==> config.mk <==
export PLATFORM = ihp-sg13g2
export DESIGN_NAME = spi_cfg_master
export DESIGN_NICKNAME = d
export VERILOG_FILES = /design/src/rtl/spi_cfg_pkg.sv /design/src/rtl/spi_sclk_gen.sv /design/src/rtl/spi_cfg_master.sv
export SDC_FILE = /design/constraint.sdc
export NUM_CORES = 1
export LEC_CHECK = 0
export BUFFER_PORTS_ARGS = -buffer_cell sg13g2_buf_2
export CORE_UTILIZATION = 40
export CTS_CLUSTER_DIAMETER = 60
export DETAILED_ROUTE_END_ITERATION = 10
export PLACE_DENSITY = 0.65
export SYNTH_ARGS = -nofsm -noshare
export SYNTH_HDL_FRONTEND = slang
export SYNTH_SLANG_ARGS = --single-unit
==> constraint.sdc <==
create_clock -name clk -period 3.4 [get_ports clk]
set_input_delay 1.02 -clock clk [delete_from_list [all_inputs] [get_ports clk]]
set_output_delay 1.02 -clock clk [all_outputs]
set_load 0.1 [all_outputs]
==> src/rtl/spi_cfg_pkg.sv <==
// Shared widths, default timing and FSM state encoding for the SPI configuration master.
package spi_cfg_pkg;
  localparam int FRAME_W   = 64;
  localparam int ADDR_W    = 32;
  localparam int DATA_W    = 32;
  localparam int BIT_CNT_W = 6;
  localparam int TMR_W     = 16;

  localparam int DEF_CLK_DIV  = 4;
  localparam int DEF_CS_SETUP = 2;
  localparam int DEF_CS_HOLD  = 2;
  localparam int DEF_CS_GAP   = 4;

  typedef enum logic [2:0] {
    IDLE  = 3'd0,
    SETUP = 3'd1,
    SHIFT = 3'd2,
    HOLD  = 3'd3,
    GAP   = 3'd4
  } spi_state_e;
endpackage

==> src/rtl/spi_sclk_gen.sv <==
// SCLK half-period divider: emits rise/fall strobes one clk ahead of the spi_sclk level change.
module spi_sclk_gen
  import spi_cfg_pkg::*;
#(
  parameter int CLK_DIV = DEF_CLK_DIV
) (
  input  logic clk,
  input  logic rst_n,
  input  logic en,
  output logic sclk,
  output logic rise,
  output logic fall
);
  localparam int DIV_W = (CLK_DIV > 1) ? $clog2(CLK_DIV) : 1;

  logic [DIV_W-1:0] div_reg;
  logic             sclk_reg;
  logic             wrap;

  assign wrap = en && (div_reg == DIV_W'(CLK_DIV - 1));

  // Disabled generator parks low so every frame starts with a full low phase.
  always_ff @(posedge clk or negedge rst_n) begin
    if (!rst_n) begin
      div_reg  <= '0;
      sclk_reg <= 1'b0;
    end else if (!en) begin
      div_reg  <= '0;
      sclk_reg <= 1'b0;
    end else if (wrap) begin
      div_reg  <= '0;
      sclk_reg <= ~sclk_reg;
    end else begin
      div_reg  <= div_reg + 1'b1;
    end
  end

  assign rise = wrap && !sclk_reg;
  assign fall = wrap && sclk_reg;
  assign sclk = sclk_reg;
endmodule

==> src/rtl/spi_cfg_master.sv <==
// Write-only SPI mode-0 frame master (64-bit address+data frames).
// Define SPI_RDBACK_EN to add MISO capture with rd_valid/rd_data outputs.
module spi_cfg_master
  import spi_cfg_pkg::*;
#(
  parameter int CLK_DIV  = DEF_CLK_DIV,
  parameter int CS_SETUP = DEF_CS_SETUP,
  parameter int CS_HOLD  = DEF_CS_HOLD,
  parameter int CS_GAP   = DEF_CS_GAP
) (
  input  logic               clk,
  input  logic               rst_n,
  input  logic               tx_valid,
  input  logic [FRAME_W-1:0] tx_data,
  output logic               tx_ready,
  output logic               spi_cs_n,
  output logic               spi_sclk,
  output logic               spi_mosi,
  input  logic               spi_miso,
  output logic               busy,
  output logic               done
`ifdef SPI_RDBACK_EN
  ,
  output logic               rd_valid,
  output logic [FRAME_W-1:0] rd_data
`endif
);
  spi_state_e           state_reg, state_next;
  logic [TMR_W-1:0]     tmr_reg;
  logic [BIT_CNT_W-1:0] bit_reg;
  logic [FRAME_W-1:0]   shift_reg;
  logic                 tx_ready_reg, done_reg;
  logic                 accept, frame_end, frame_active;
  logic                 sclk_en, sclk_rise, sclk_fall;

  assign accept    = tx_valid && tx_ready_reg && (state_reg == IDLE);
  assign frame_end = (state_reg == HOLD) && (state_next == GAP);

  spi_sclk_gen #(.CLK_DIV(CLK_DIV)) u_sclk_gen (
    .clk  (clk),
    .rst_n(rst_n),
    .en   (sclk_en),
    .sclk (spi_sclk),
    .rise (sclk_rise),
    .fall (sclk_fall)
  );

  always_ff @(posedge clk or negedge rst_n) begin
    if (!rst_n) state_reg <= IDLE;
    else        state_reg <= state_next;
  end

  always_comb begin
    state_next = state_reg;
    unique case (state_reg)
      IDLE:    if (accept) state_next = SETUP;
      SETUP:   if (tmr_reg == TMR_W'(CS_SETUP - 1)) state_next = SHIFT;
      SHIFT:   if (sclk_fall && (bit_reg == '1)) state_next = HOLD;
      HOLD:    if (tmr_reg == TMR_W'(CS_HOLD - 1)) state_next = GAP;
      GAP:     if (tmr_reg == TMR_W'(CS_GAP - 1)) state_next = IDLE;
      default: state_next = IDLE;
    endcase
  end

  always_comb begin
    frame_active = (state_reg == SETUP) || (state_reg == SHIFT) || (state_reg == HOLD);
    busy         = (state_reg != IDLE);
    spi_cs_n     = !frame_active;
    spi_mosi     = frame_active && shift_reg[FRAME_W-1];
    sclk_en      = (state_reg == SHIFT);
  end

  // tx_ready is registered so it first rises on the clock edge after reset release.
  always_ff @(posedge clk or negedge rst_n) begin
    if (!rst_n) begin
      tx_ready_reg <= 1'b0;
      done_reg     <= 1'b0;
      tmr_reg      <= '0;
      bit_reg      <= '0;
      shift_reg    <= '0;
    end else begin
      tx_ready_reg <= (state_next == IDLE);
      done_reg     <= frame_end;
      if ((state_next != state_reg) || (state_reg == IDLE)) tmr_reg <= '0;
      else                                                  tmr_reg <= tmr_reg + 1'b1;
      if (accept) begin
        shift_reg <= tx_data;
        bit_reg   <= '0;
      end else if (sclk_fall) begin
        shift_reg <= {shift_reg[FRAME_W-2:0], 1'b0};
        bit_reg   <= bit_reg + 1'b1;
      end
    end
  end

  assign tx_ready = tx_ready_reg;
  assign done     = done_reg;

`ifdef SPI_RDBACK_EN
  logic [FRAME_W-1:0] cap_reg, rd_data_reg;
  logic               rd_valid_reg;

  // MISO is captured on the same clk edge that raises SCLK.
  always_ff @(posedge clk or negedge rst_n) begin
    if (!rst_n) begin
      cap_reg      <= '0;
      rd_data_reg  <= '0;
      rd_valid_reg <= 1'b0;
    end else begin
      if (sclk_rise) cap_reg <= {cap_reg[FRAME_W-2:0], spi_miso};
      rd_valid_reg <= frame_end;
      if (frame_end) rd_data_reg <= cap_reg;
    end
  end

  assign rd_valid = rd_valid_reg;
  assign rd_data  = rd_data_reg;
`else
  logic unused_miso;
  assign unused_miso = spi_miso;
`endif
endmodule

==> impl_metrics.env, run 1 <==
export IMPL_outcome="finished with violations"
export IMPL_violations="fanout limit"
export IMPL_fmax_ghz=0.4701
export IMPL_synth_area_top_cells="dfrbpq_1 (55%), mux2_1 (27%), xnor2_1 (3.1%)"
export IMPL_fin_nets=539
export IMPL_die_x_microns=179.7
export IMPL_synthMuxAreaShare_pct=27.30
export IMPL_grt_first_pass_wirelength_mm=21.04
export IMPL_cts_tree="done"
export IMPL_critical_path_most_common_cell="nor2_1"
export IMPL_largest_reg_flops=64
export IMPL_htreeDepth=4
export IMPL_taps=0
export IMPL_synth_seq_cells=94
export IMPL_yosys_area_top_type="dfrbpq_1"
export IMPL_min_path_type="flip-flop to flip-flop"
export IMPL_synth_comb_area_leader="multiplexers"
export IMPL_worst_slack_ps=1273
export IMPL_cp_required_ps=2380
export IMPL_vdd_drop_max_uv=1671
export IMPL_drt_first_pass_iters=4
export IMPL_drt_initial_drc_count=88
export IMPL_wl_per_cell_microns=28.32
export IMPL_dieArea_sq_um=32290
export IMPL_synth_xor_area_share_pct=4.159
export IMPL_crit_path_top_delay_cell="dfrbpq_1"
export IMPL_postCtsSetupBuffers=0
export IMPL_drv_fanout=1
export IMPL_drv_cap=0
export IMPL_drc_errors=0
export IMPL_numClockSinks=94
export IMPL_synth_cell_types=24
export IMPL_cpLargestDelayFamily="simple AND/OR/NAND/NOR gates"
export IMPL_p_leak_nw=721.7
export IMPL_final_area_sq_um=9809
export IMPL_finalSetupViolations=0
export IMPL_root_buffer="buf_8"
export IMPL_viasPerCell=6.102
export IMPL_grt_use_metal4_pct=0
export IMPL_num_vias=2874
export IMPL_diodes=0
export IMPL_routed_wl_mm=13.34
export IMPL_power_density_nw_per_um2=425.4
export IMPL_fillers=1105
export IMPL_fin_skew_ps=11.33
export IMPL_yosysMostFrequentCell="mux2_1"
export IMPL_grtUsageTotal_pct=5.844
export IMPL_ys_seq_area_share_pct=54.98
export IMPL_synth_area_sq_um=8375
export IMPL_cts_hold_buf=0
export IMPL_yosys_most_used_dff="dfrbpq_1"
export IMPL_tightest_slew_ps=467.0
export IMPL_dpl_cell_area_sq_um=9048
export IMPL_reg2reg_depth=7
export IMPL_rows=37
export IMPL_synth_fp_nets=434
export IMPL_worst_path_max_fanout=7
export IMPL_io_pins=74
export IMPL_drv_slew=0
export IMPL_antenna_found_initial=0
export IMPL_use_metal2_pct=14.61
export IMPL_grt_pass1_vias=3238
export IMPL_dpl_hpwl_mm=10.25
export IMPL_crit_type="flip-flop to output port"
export IMPL_clkTransAtPathRegs_ps=30
export IMPL_hold_viol_final=0
export IMPL_synth_compound_area_share_pct=0.9099
export IMPL_place_ws_ps=1171
export IMPL_rr_startpoint="u_sclk_gen.div_reg[0]"
export IMPL_die_height_microns=179.7
export IMPL_startpoint_type="flip-flop"
export IMPL_gp_congestion=0.4840
export IMPL_relSlewSlack_pct=81.38
export IMPL_numPortBuffers=72
export IMPL_drive_above_1_share_pct=19.75
export IMPL_cp_slowest_stage_delay_ps=260
export IMPL_multi_input_area_sq_um=3467
export IMPL_antenna_left=0
export IMPL_use_metal3_pct=9.300
export IMPL_min_to="shift_reg[0]"
export IMPL_clock_path_buffers=2
export IMPL_syn_to_final_growth_pct=17.11
export IMPL_start_util_pct=41.59
export IMPL_rr_endpoint="shift_reg[16]"
export IMPL_crit_chain="nor2_1, or2_1, nor2_1, buf_2"
export IMPL_grt_max_degree=17
export IMPL_rsz0062_at_grt="no"
export IMPL_numCtsBuffers=17
export IMPL_seqCellArea_sq_um=4605
export IMPL_crit_buf_inv=1
export IMPL_finalCriticalPeriod_ps=2127
export IMPL_crit_path_end_kind="output port"
export IMPL_synthTopCellsByCount="mux2_1 (126), dfrbpq_1 (94), nor2_1 (22)"
export IMPL_clkLatencyLatePin_ps=300
export IMPL_tns_ps=0
export IMPL_hold_path_cell_count=2
export IMPL_synth_simple_gate_area_share_pct=9.034
export IMPL_busiest_layer="Metal2"
export IMPL_synth_cells=366
export IMPL_ys_warn_count=1
export IMPL_core_sq_um=20140
export IMPL_worstHoldStart="shift_reg[0]"
export IMPL_cts_resized=0
export IMPL_synth_top_area_share_pct=54.98
export IMPL_crit_arrival_ps=1110
export IMPL_fin_crit_sh_pct=62.57
export IMPL_avgSynthCellArea_sq_um=22.88
export IMPL_grt_overflow_total=0
export IMPL_rrSetupSlack_ps=1600
==> how the worst max path moves through the flow <==
stage / startpoint / endpoint / cells after the start
6_report: state_reg[1] / spi_mosi / 4
4_1_cts: state_reg[0] / spi_mosi / 4
3_5_place_dp: tx_valid / tmr_reg[5] / 7
2_1_floorplan: state_reg[1] / spi_mosi / 4
3_3_place_gp: tx_valid / tmr_reg[7] / 7
5_1_grt: state_reg[1] / spi_mosi / 4
==> worst register-to-register path, delay by kind of cell (launching register included) <==
kind | cells | stage delay (ps)
buffers and inverters | 3 | 640
and+or+nand+nor | 2 | 540
muxes | 2 | 290
DFF | 1 | 220
==> final cells by class <==
type	count	area share, %
sequential	94	46.95
multi-input combinational	239	35.35
timing repair buffer	109	9.397
clock buffer	17	7.640
inverter	10	0.5549
clock inverter	2	0.1110
==> routing by layer <==
metal	part of all wire, %	wire (microns)
Metal5	0	0
Metal4	0.49	65
Metal3	43	5733
Metal2	57	7539
==> power breakdown <==
part	internal (W)	switching [W]	total [W]
Sequential	0.00208	0.000155	0.00224
Combinational	0.000518	0.000385	0.000903
Clock	0.000705	0.000325	0.00103
Total	0.00331	0.000865	0.00417
==> stage by stage <==
step	cells	power, W	hold WS (ps)	utilization, %
2_1_floorplan	366	0.003001	265.3	-
3_3_place_gp	452	0.003133	277.9	44.93
3_5_place_dp	452	0.003159	282.9	44.93
4_1_cts	471	0.004212	290.8	48.70
5_1_grt	471	0.004354	313.7	48.70
6_report	471	0.004173	294.9	48.70
==> cell families after synthesis <==
| group | count (synthesis) |
|---|---|
| xor+xnor | 24 |
| buf+inv | 33 |
| simple gates | 82 |
| compound gates | 7 |
| mux | 126 |
| flops | 94 |
==> cell usage in the layout, fill, tap and decap left out <==
master    netlist  routed
nor4_1          1       1
buf_2          12      72
a21o_1          2       2
buf_1           7      37
a221oi_1        1       1
o21ai_1         4       4
mux2_1        126     126
or2_1           2       2
nand3_1        10      10
dfrbpq_1       94      94
xor2_1          6       6
nor2b_1         2       2
nor2_1         22      22
nand2_1         9       9
buf_16          1      16
buf_8           0       1
inv_1          10      12
xnor2_1        18      18
nand4_1         5       5
and3_1          2       2
nor3_1          5       5
nor4_2          4       4
and2_1         18      18
nand2b_1        2       2
(Power assumes the default switching activity.)
==> run 2: changes to the inputs <==
--- a/config.mk
+++ b/config.mk
@@ -9,7 +9,7 @@
 export CORE_UTILIZATION = 40
 export CTS_CLUSTER_DIAMETER = 60
 export DETAILED_ROUTE_END_ITERATION = 10
-export PLACE_DENSITY = 0.65
+export PLACE_DENSITY = 0.68
 export SYNTH_ARGS = -nofsm -noshare
 export SYNTH_HDL_FRONTEND = slang
 export SYNTH_SLANG_ARGS = --single-unit
==> constraint.sdc (replaced) <==
create_clock -name clk -period 1.9 [get_ports clk]
set_input_delay 0.57 -clock clk [delete_from_list [all_inputs] [get_ports clk]]
set_output_delay 0.57 -clock clk [all_outputs]
set_load 0.1 [all_outputs]
==> impl_metrics.env, run 2 (synthesized netlist as in run 1, its figures left out) <==
export IMPL_antenna_left=0
export IMPL_fin_skew_ps=7.076
export IMPL_htreeDepth=4
export IMPL_cp_required_ps=1330
export IMPL_grt_first_pass_wirelength_mm=21.27
export IMPL_wl_metal3_mm=5.630
export IMPL_seqCellArea_sq_um=4605
export IMPL_hold_viol_final=0
export IMPL_rsz0062_at_grt="no"
export IMPL_postCtsSetupBuffers=0
export IMPL_drv_fanout=1
export IMPL_min_path_type="flip-flop to flip-flop"
export IMPL_worstHoldStart="shift_reg[0]"
export IMPL_utilization_pct=49.37
export IMPL_power_density_nw_per_um2=758.4
export IMPL_cts_hold_buf=0
export IMPL_gp_congestion=0.4793
export IMPL_drc_errors=0
export IMPL_fillers=1106
export IMPL_final_cell_mix="mux2_1 (126), dfrbpq_1 (94), buf_2 (79)"
export IMPL_worst_path_max_fanout=7
export IMPL_viasPerCell=5.930
export IMPL_crit_path_top_delay_cell="dfrbpq_1"
export IMPL_clock_path_buffers=2
export IMPL_crit_chain="nor2_1, or2_1, nor2_2, buf_2"
export IMPL_p_leak_nw=714.6
export IMPL_grt_overflow_total=0
export IMPL_syn_to_final_growth_pct=18.72
export IMPL_dpl_cell_area_sq_um=9183
export IMPL_hold_path_cell_count=2
export IMPL_netSwitchingFraction_pct=20.76
export IMPL_fmax_ghz=0.6091
export IMPL_power_w=0.007541
export IMPL_numCtsBuffers=17
export IMPL_crit_path_end_kind="output port"
export IMPL_cts_resized=0
export IMPL_core_sq_um=20140
export IMPL_tns_ps=0
export IMPL_clkTransAtPathRegs_ps=30
export IMPL_pwr_share_clk_pct=24.4
export IMPL_netSwitchingPower_w=0.001565
export IMPL_numPortBuffers=72
export IMPL_wl_per_cell_microns=27.78
export IMPL_finalCriticalPeriod_ps=1642
export IMPL_drt_initial_drc_count=91
export IMPL_drt_first_pass_iters=4
export IMPL_metal2_length_mm=7.701
export IMPL_fin_nets=551
export IMPL_grtUsageTotal_pct=5.844
export IMPL_p_int_w=0.005975
export IMPL_startpoint_type="flip-flop"
export IMPL_dieArea_sq_um=32290
export IMPL_routed_wl_mm=13.42
export IMPL_tightest_slew_ps=541.9
export IMPL_numClockSinks=94
export IMPL_die_height_microns=179.7
export IMPL_rr_endpoint="tmr_reg[0]"
export IMPL_vdd_drop_max_uv=11540
export IMPL_start_util_pct=41.59
export IMPL_pwr_share_seq_pct=53.2
export IMPL_grt_max_degree=17
export IMPL_timing_hold_ws_ps=289.8
export IMPL_outcome="finished with violations"
export IMPL_largest_reg_flops=64
export IMPL_diodes=0
export IMPL_rows=37
export IMPL_multi_input_area_sq_um=3471
export IMPL_power_frac_comb_pct=22.4
export IMPL_drv_cap=0
export IMPL_reg2reg_depth=6
export IMPL_taps=0
export IMPL_fin_crit_sh_pct=86.41
export IMPL_finalSetupViolations=0
export IMPL_grt_pass1_vias=3253
export IMPL_min_to="shift_reg[0]"
export IMPL_crit_type="flip-flop to output port"
export IMPL_drv_slew=0
export IMPL_final_area_sq_um=9943
export IMPL_drive_above_1_share_pct=21.53
export IMPL_relSlewSlack_pct=78.39
export IMPL_cp_slowest_stage_delay_ps=250
export IMPL_crit_arrival_ps=1070
export IMPL_cts_tree="done"
export IMPL_root_buffer="buf_8"
export IMPL_rr_startpoint="state_reg[2]"
export IMPL_rrSetupSlack_ps=440
export IMPL_num_vias=2864
export IMPL_die_x_microns=179.7
export IMPL_violations="fanout limit"
export IMPL_io_pins=74
export IMPL_clkLatencyLatePin_ps=290
export IMPL_final_common_cell="mux2_1"
export IMPL_metal4_length_microns=84
export IMPL_dpl_hpwl_mm=10.56
export IMPL_antenna_found_initial=0
## run 2: cell count changes in the layout (fill, tap and decap cells not counted)
| cell | delta |
|---|---|
| buf_4 | +2 |
| buf_8 | +1 |
| buf_2 | +7 |
| nor2_2 | +1 |
| buf_1 | +2 |
| nor2_1 | -1 |
## run 2: metal layers
metal | up-vias | share of wire [%] | track usage (%)
Metal1 | 1593 | - | -
Metal2 | 1253 | 57 | 14.74
Metal3 | 18 | 42 | 9.201
Metal4 | 0 | 0.63 | 0
Metal5 | - | 0 | 0
## run 2: power groups by stage
stage                     Clock [W]  Combinational, W  Sequential, W
after detailed placement          0           0.00169        0.00405
after CTS                   0.00188           0.00172        0.00402
after global placement            0           0.00166        0.00401
final                       0.00184           0.00169        0.00401
after global routing        0.00195           0.00185        0.00408
after floorplan                   0           0.00141        0.00397
## run 2: cell type report
class	count	area share, %
clock buffer	17	7.536
clock inverter	2	0.1095
inverter	10	0.5474
multi-input combinational	239	34.91
sequential	94	46.31
timing repair buffer	121	10.58
## run 2: how the worst max path moves through the flow
stage / from / end / slack [ps]
CTS: state_reg[1] / spi_mosi / 220
global route: state_reg[1] / spi_mosi / 160
detailed placement: tx_valid / tmr_reg[0] / 150
finish: state_reg[1] / spi_mosi / 260
floorplan: state_reg[1] / spi_mosi / 230
global placement: tx_valid / tmr_reg[0] / 160
## run 2: stage by stage
step	setup slack, ps	std cells
after floorplan	225.2	366
after global placement	163.4	464
after detailed placement	154.2	464
after CTS	219.9	483
after global routing	158.9	483
final	258.2	483
## run 2: critical path: cells and delay by family, from the launching register on
kind | cells | cell delay (ps)
buffers and inverters | 1 | 220
flip-flops | 1 | 250
AND/OR/NAND/NOR | 3 | 300
==> run 3: changes to the inputs <==
--- a/config.mk
+++ b/config.mk
@@ -5,7 +5,7 @@
 export SDC_FILE = /design/constraint.sdc
 export NUM_CORES = 1
 export LEC_CHECK = 0
-export BUFFER_PORTS_ARGS = -buffer_cell sg13g2_buf_2
+export BUFFER_PORTS_ARGS = -buffer_cell sg13g2_buf_4
 export CORE_UTILIZATION = 40
 export CTS_CLUSTER_DIAMETER = 60
 export DETAILED_ROUTE_END_ITERATION = 10
==> impl_metrics.env, run 3 (synthesized netlist as in run 1, its figures left out) <==
export IMPL_outcome="finished with violations"
export IMPL_numClockSinks=94
export IMPL_num_vias=2852
export IMPL_syn_to_final_growth_pct=22.83
export IMPL_htreeDepth=4
export IMPL_final_cell_mix="mux2_1 (126), dfrbpq_1 (94), buf_4 (77)"
export IMPL_antenna_left=0
export IMPL_drv_fanout=1
export IMPL_place_ws_ps=293.6
export IMPL_final_common_cell="mux2_1"
export IMPL_die_height_microns=179.7
export IMPL_postCtsSetupBuffers=0
export IMPL_worst_path_max_fanout=7
export IMPL_fin_crit_sh_pct=85.52
export IMPL_grt_overflow_total=0
export IMPL_diodes=0
export IMPL_violations="fanout limit"
export IMPL_relSlewSlack_pct=86.90
export IMPL_viasPerCell=5.992
export IMPL_fin_nets=544
export IMPL_crit_arrival_ps=1050
export IMPL_final_area_sq_um=10290
export IMPL_grt_first_pass_wirelength_mm=20.68
export IMPL_cts_resized=0
export IMPL_dr_max_layer_used="Metal4"
export IMPL_fmax_ghz=0.6155
export IMPL_finalCriticalPeriod_ps=1625
export IMPL_drv_cap=0
export IMPL_startpoint_type="flip-flop"
export IMPL_finalSetupViolations=0
export IMPL_p_leak_nw=706.1
export IMPL_gp_congestion=0.4800
export IMPL_crit_type="flip-flop to output port"
export IMPL_power_frac_comb_pct=22.6
export IMPL_taps=0
export IMPL_pwr_share_seq_pct=53.1
export IMPL_vdd_drop_max_uv=8612
export IMPL_io_pins=74
export IMPL_clkLatencyLatePin_ps=300
export IMPL_rsz0062_at_grt="no"
export IMPL_drv_slew=0
export IMPL_power_density_nw_per_um2=732.7
export IMPL_drive_above_1_share_pct=22.06
export IMPL_fin_skew_ps=7.923
export IMPL_cts_tree="done"
export IMPL_netSwitchingFraction_pct=20.35
export IMPL_grtUsageTotal_pct=5.699
export IMPL_largest_reg_flops=64
export IMPL_worst_slack_ps=275.2
export IMPL_p_int_w=0.006003
export IMPL_wl_per_cell_microns=27.15
export IMPL_root_buffer="buf_8"
export IMPL_metal4_length_microns=55
export IMPL_min_path_type="flip-flop to flip-flop"
export IMPL_metal2_length_mm=7.347
export IMPL_cp_required_ps=1330
export IMPL_drt_initial_drc_count=62
export IMPL_core_sq_um=20140
export IMPL_cts_hold_buf=0
export IMPL_antenna_found_initial=0
export IMPL_numCtsBuffers=17
export IMPL_pwr_share_clk_pct=24.2
export IMPL_dpl_hpwl_mm=10.10
export IMPL_rows=37
export IMPL_dieArea_sq_um=32290
export IMPL_grt_pass1_vias=3173
export IMPL_clkTransAtPathRegs_ps=30
export IMPL_routed_wl_mm=12.92
export IMPL_netSwitchingPower_w=0.001534
export IMPL_crit_path_end_kind="output port"
export IMPL_die_x_microns=179.7
export IMPL_clock_path_buffers=2
export IMPL_drc_errors=0
export IMPL_tightest_slew_ps=328.6
export IMPL_start_util_pct=41.59
export IMPL_numPortBuffers=72
export IMPL_wl_metal3_mm=5.521
export IMPL_fillers=1054
export IMPL_drt_first_pass_iters=4
export IMPL_tns_ps=0
export IMPL_hold_viol_final=0
export IMPL_grt_max_degree=17
export IMPL_dpl_cell_area_sq_um=9527
==> run 3: cell types whose count changed in the layout (fill, tap and decap cells not counted), sizes merged <==
cell	delta
buf	-7
==> run 3: final timing paths <==
check,depth (start not counted),slack [ps],endpoint,start
worst min-delay path,2,290,shift_reg[0],shift_reg[0]
max in group asynchronous,3,970,shift_reg[12],rst_n
worst max-delay path,4,280,spi_mosi,state_reg[1]
min in group asynchronous,1,490,shift_reg[18],rst_n
worst max register to register,7,460,shift_reg[23],state_reg[2]
worst min register to register,2,290,shift_reg[0],shift_reg[0]
==> run 3: area by class of cell <==
cell class	instances	area [sq um]	share of cell area (%)
clock buffers	17	749.3	7.284
clock inverters	2	10.89	0.1058
inverters	10	54.43	0.5291
multi-input cells	239	3471	33.74
flip-flops and latches	94	4605	44.76
repair buffers	114	1397	13.58
==> run 3: power groups by stage <==
stage	registers [W]	logic [W]	clock network, W
final	0.00400	0.00171	0.00183
after global routing	0.00407	0.00187	0.00195
after CTS	0.00401	0.00173	0.00186
after detailed placement	0.00403	0.00171	0
after global placement	0.00402	0.00169	0
after floorplan	0.00397	0.00141	0
==> run 3: metrics by stage <==
stage                     std cells  hold slack (ps)  util, %  power [W]
after floorplan                 366            265.3        -   0.005374
after global routing            476            327.8    51.08   0.007884
final                           476            288.4    51.08   0.007537
after detailed placement        457            285.3    47.31   0.005738
after global placement          457            278.9    47.31   0.005704
after CTS                       476            293.3    51.08   0.007605
==> run 3: worst max-delay path, stage by stage, from the launching register on <==
cell	delay, ps
dfrbpq_1	250
nor2_1	80
or2_1	160
nor2_2	80
buf_4	180
==> run 3: per-layer routing <==
layer	vias up	GRT usage, %
Metal5	-	0
Metal4	0	0
Metal3	15	8.884
Metal2	1279	14.48
Metal1	1558	-
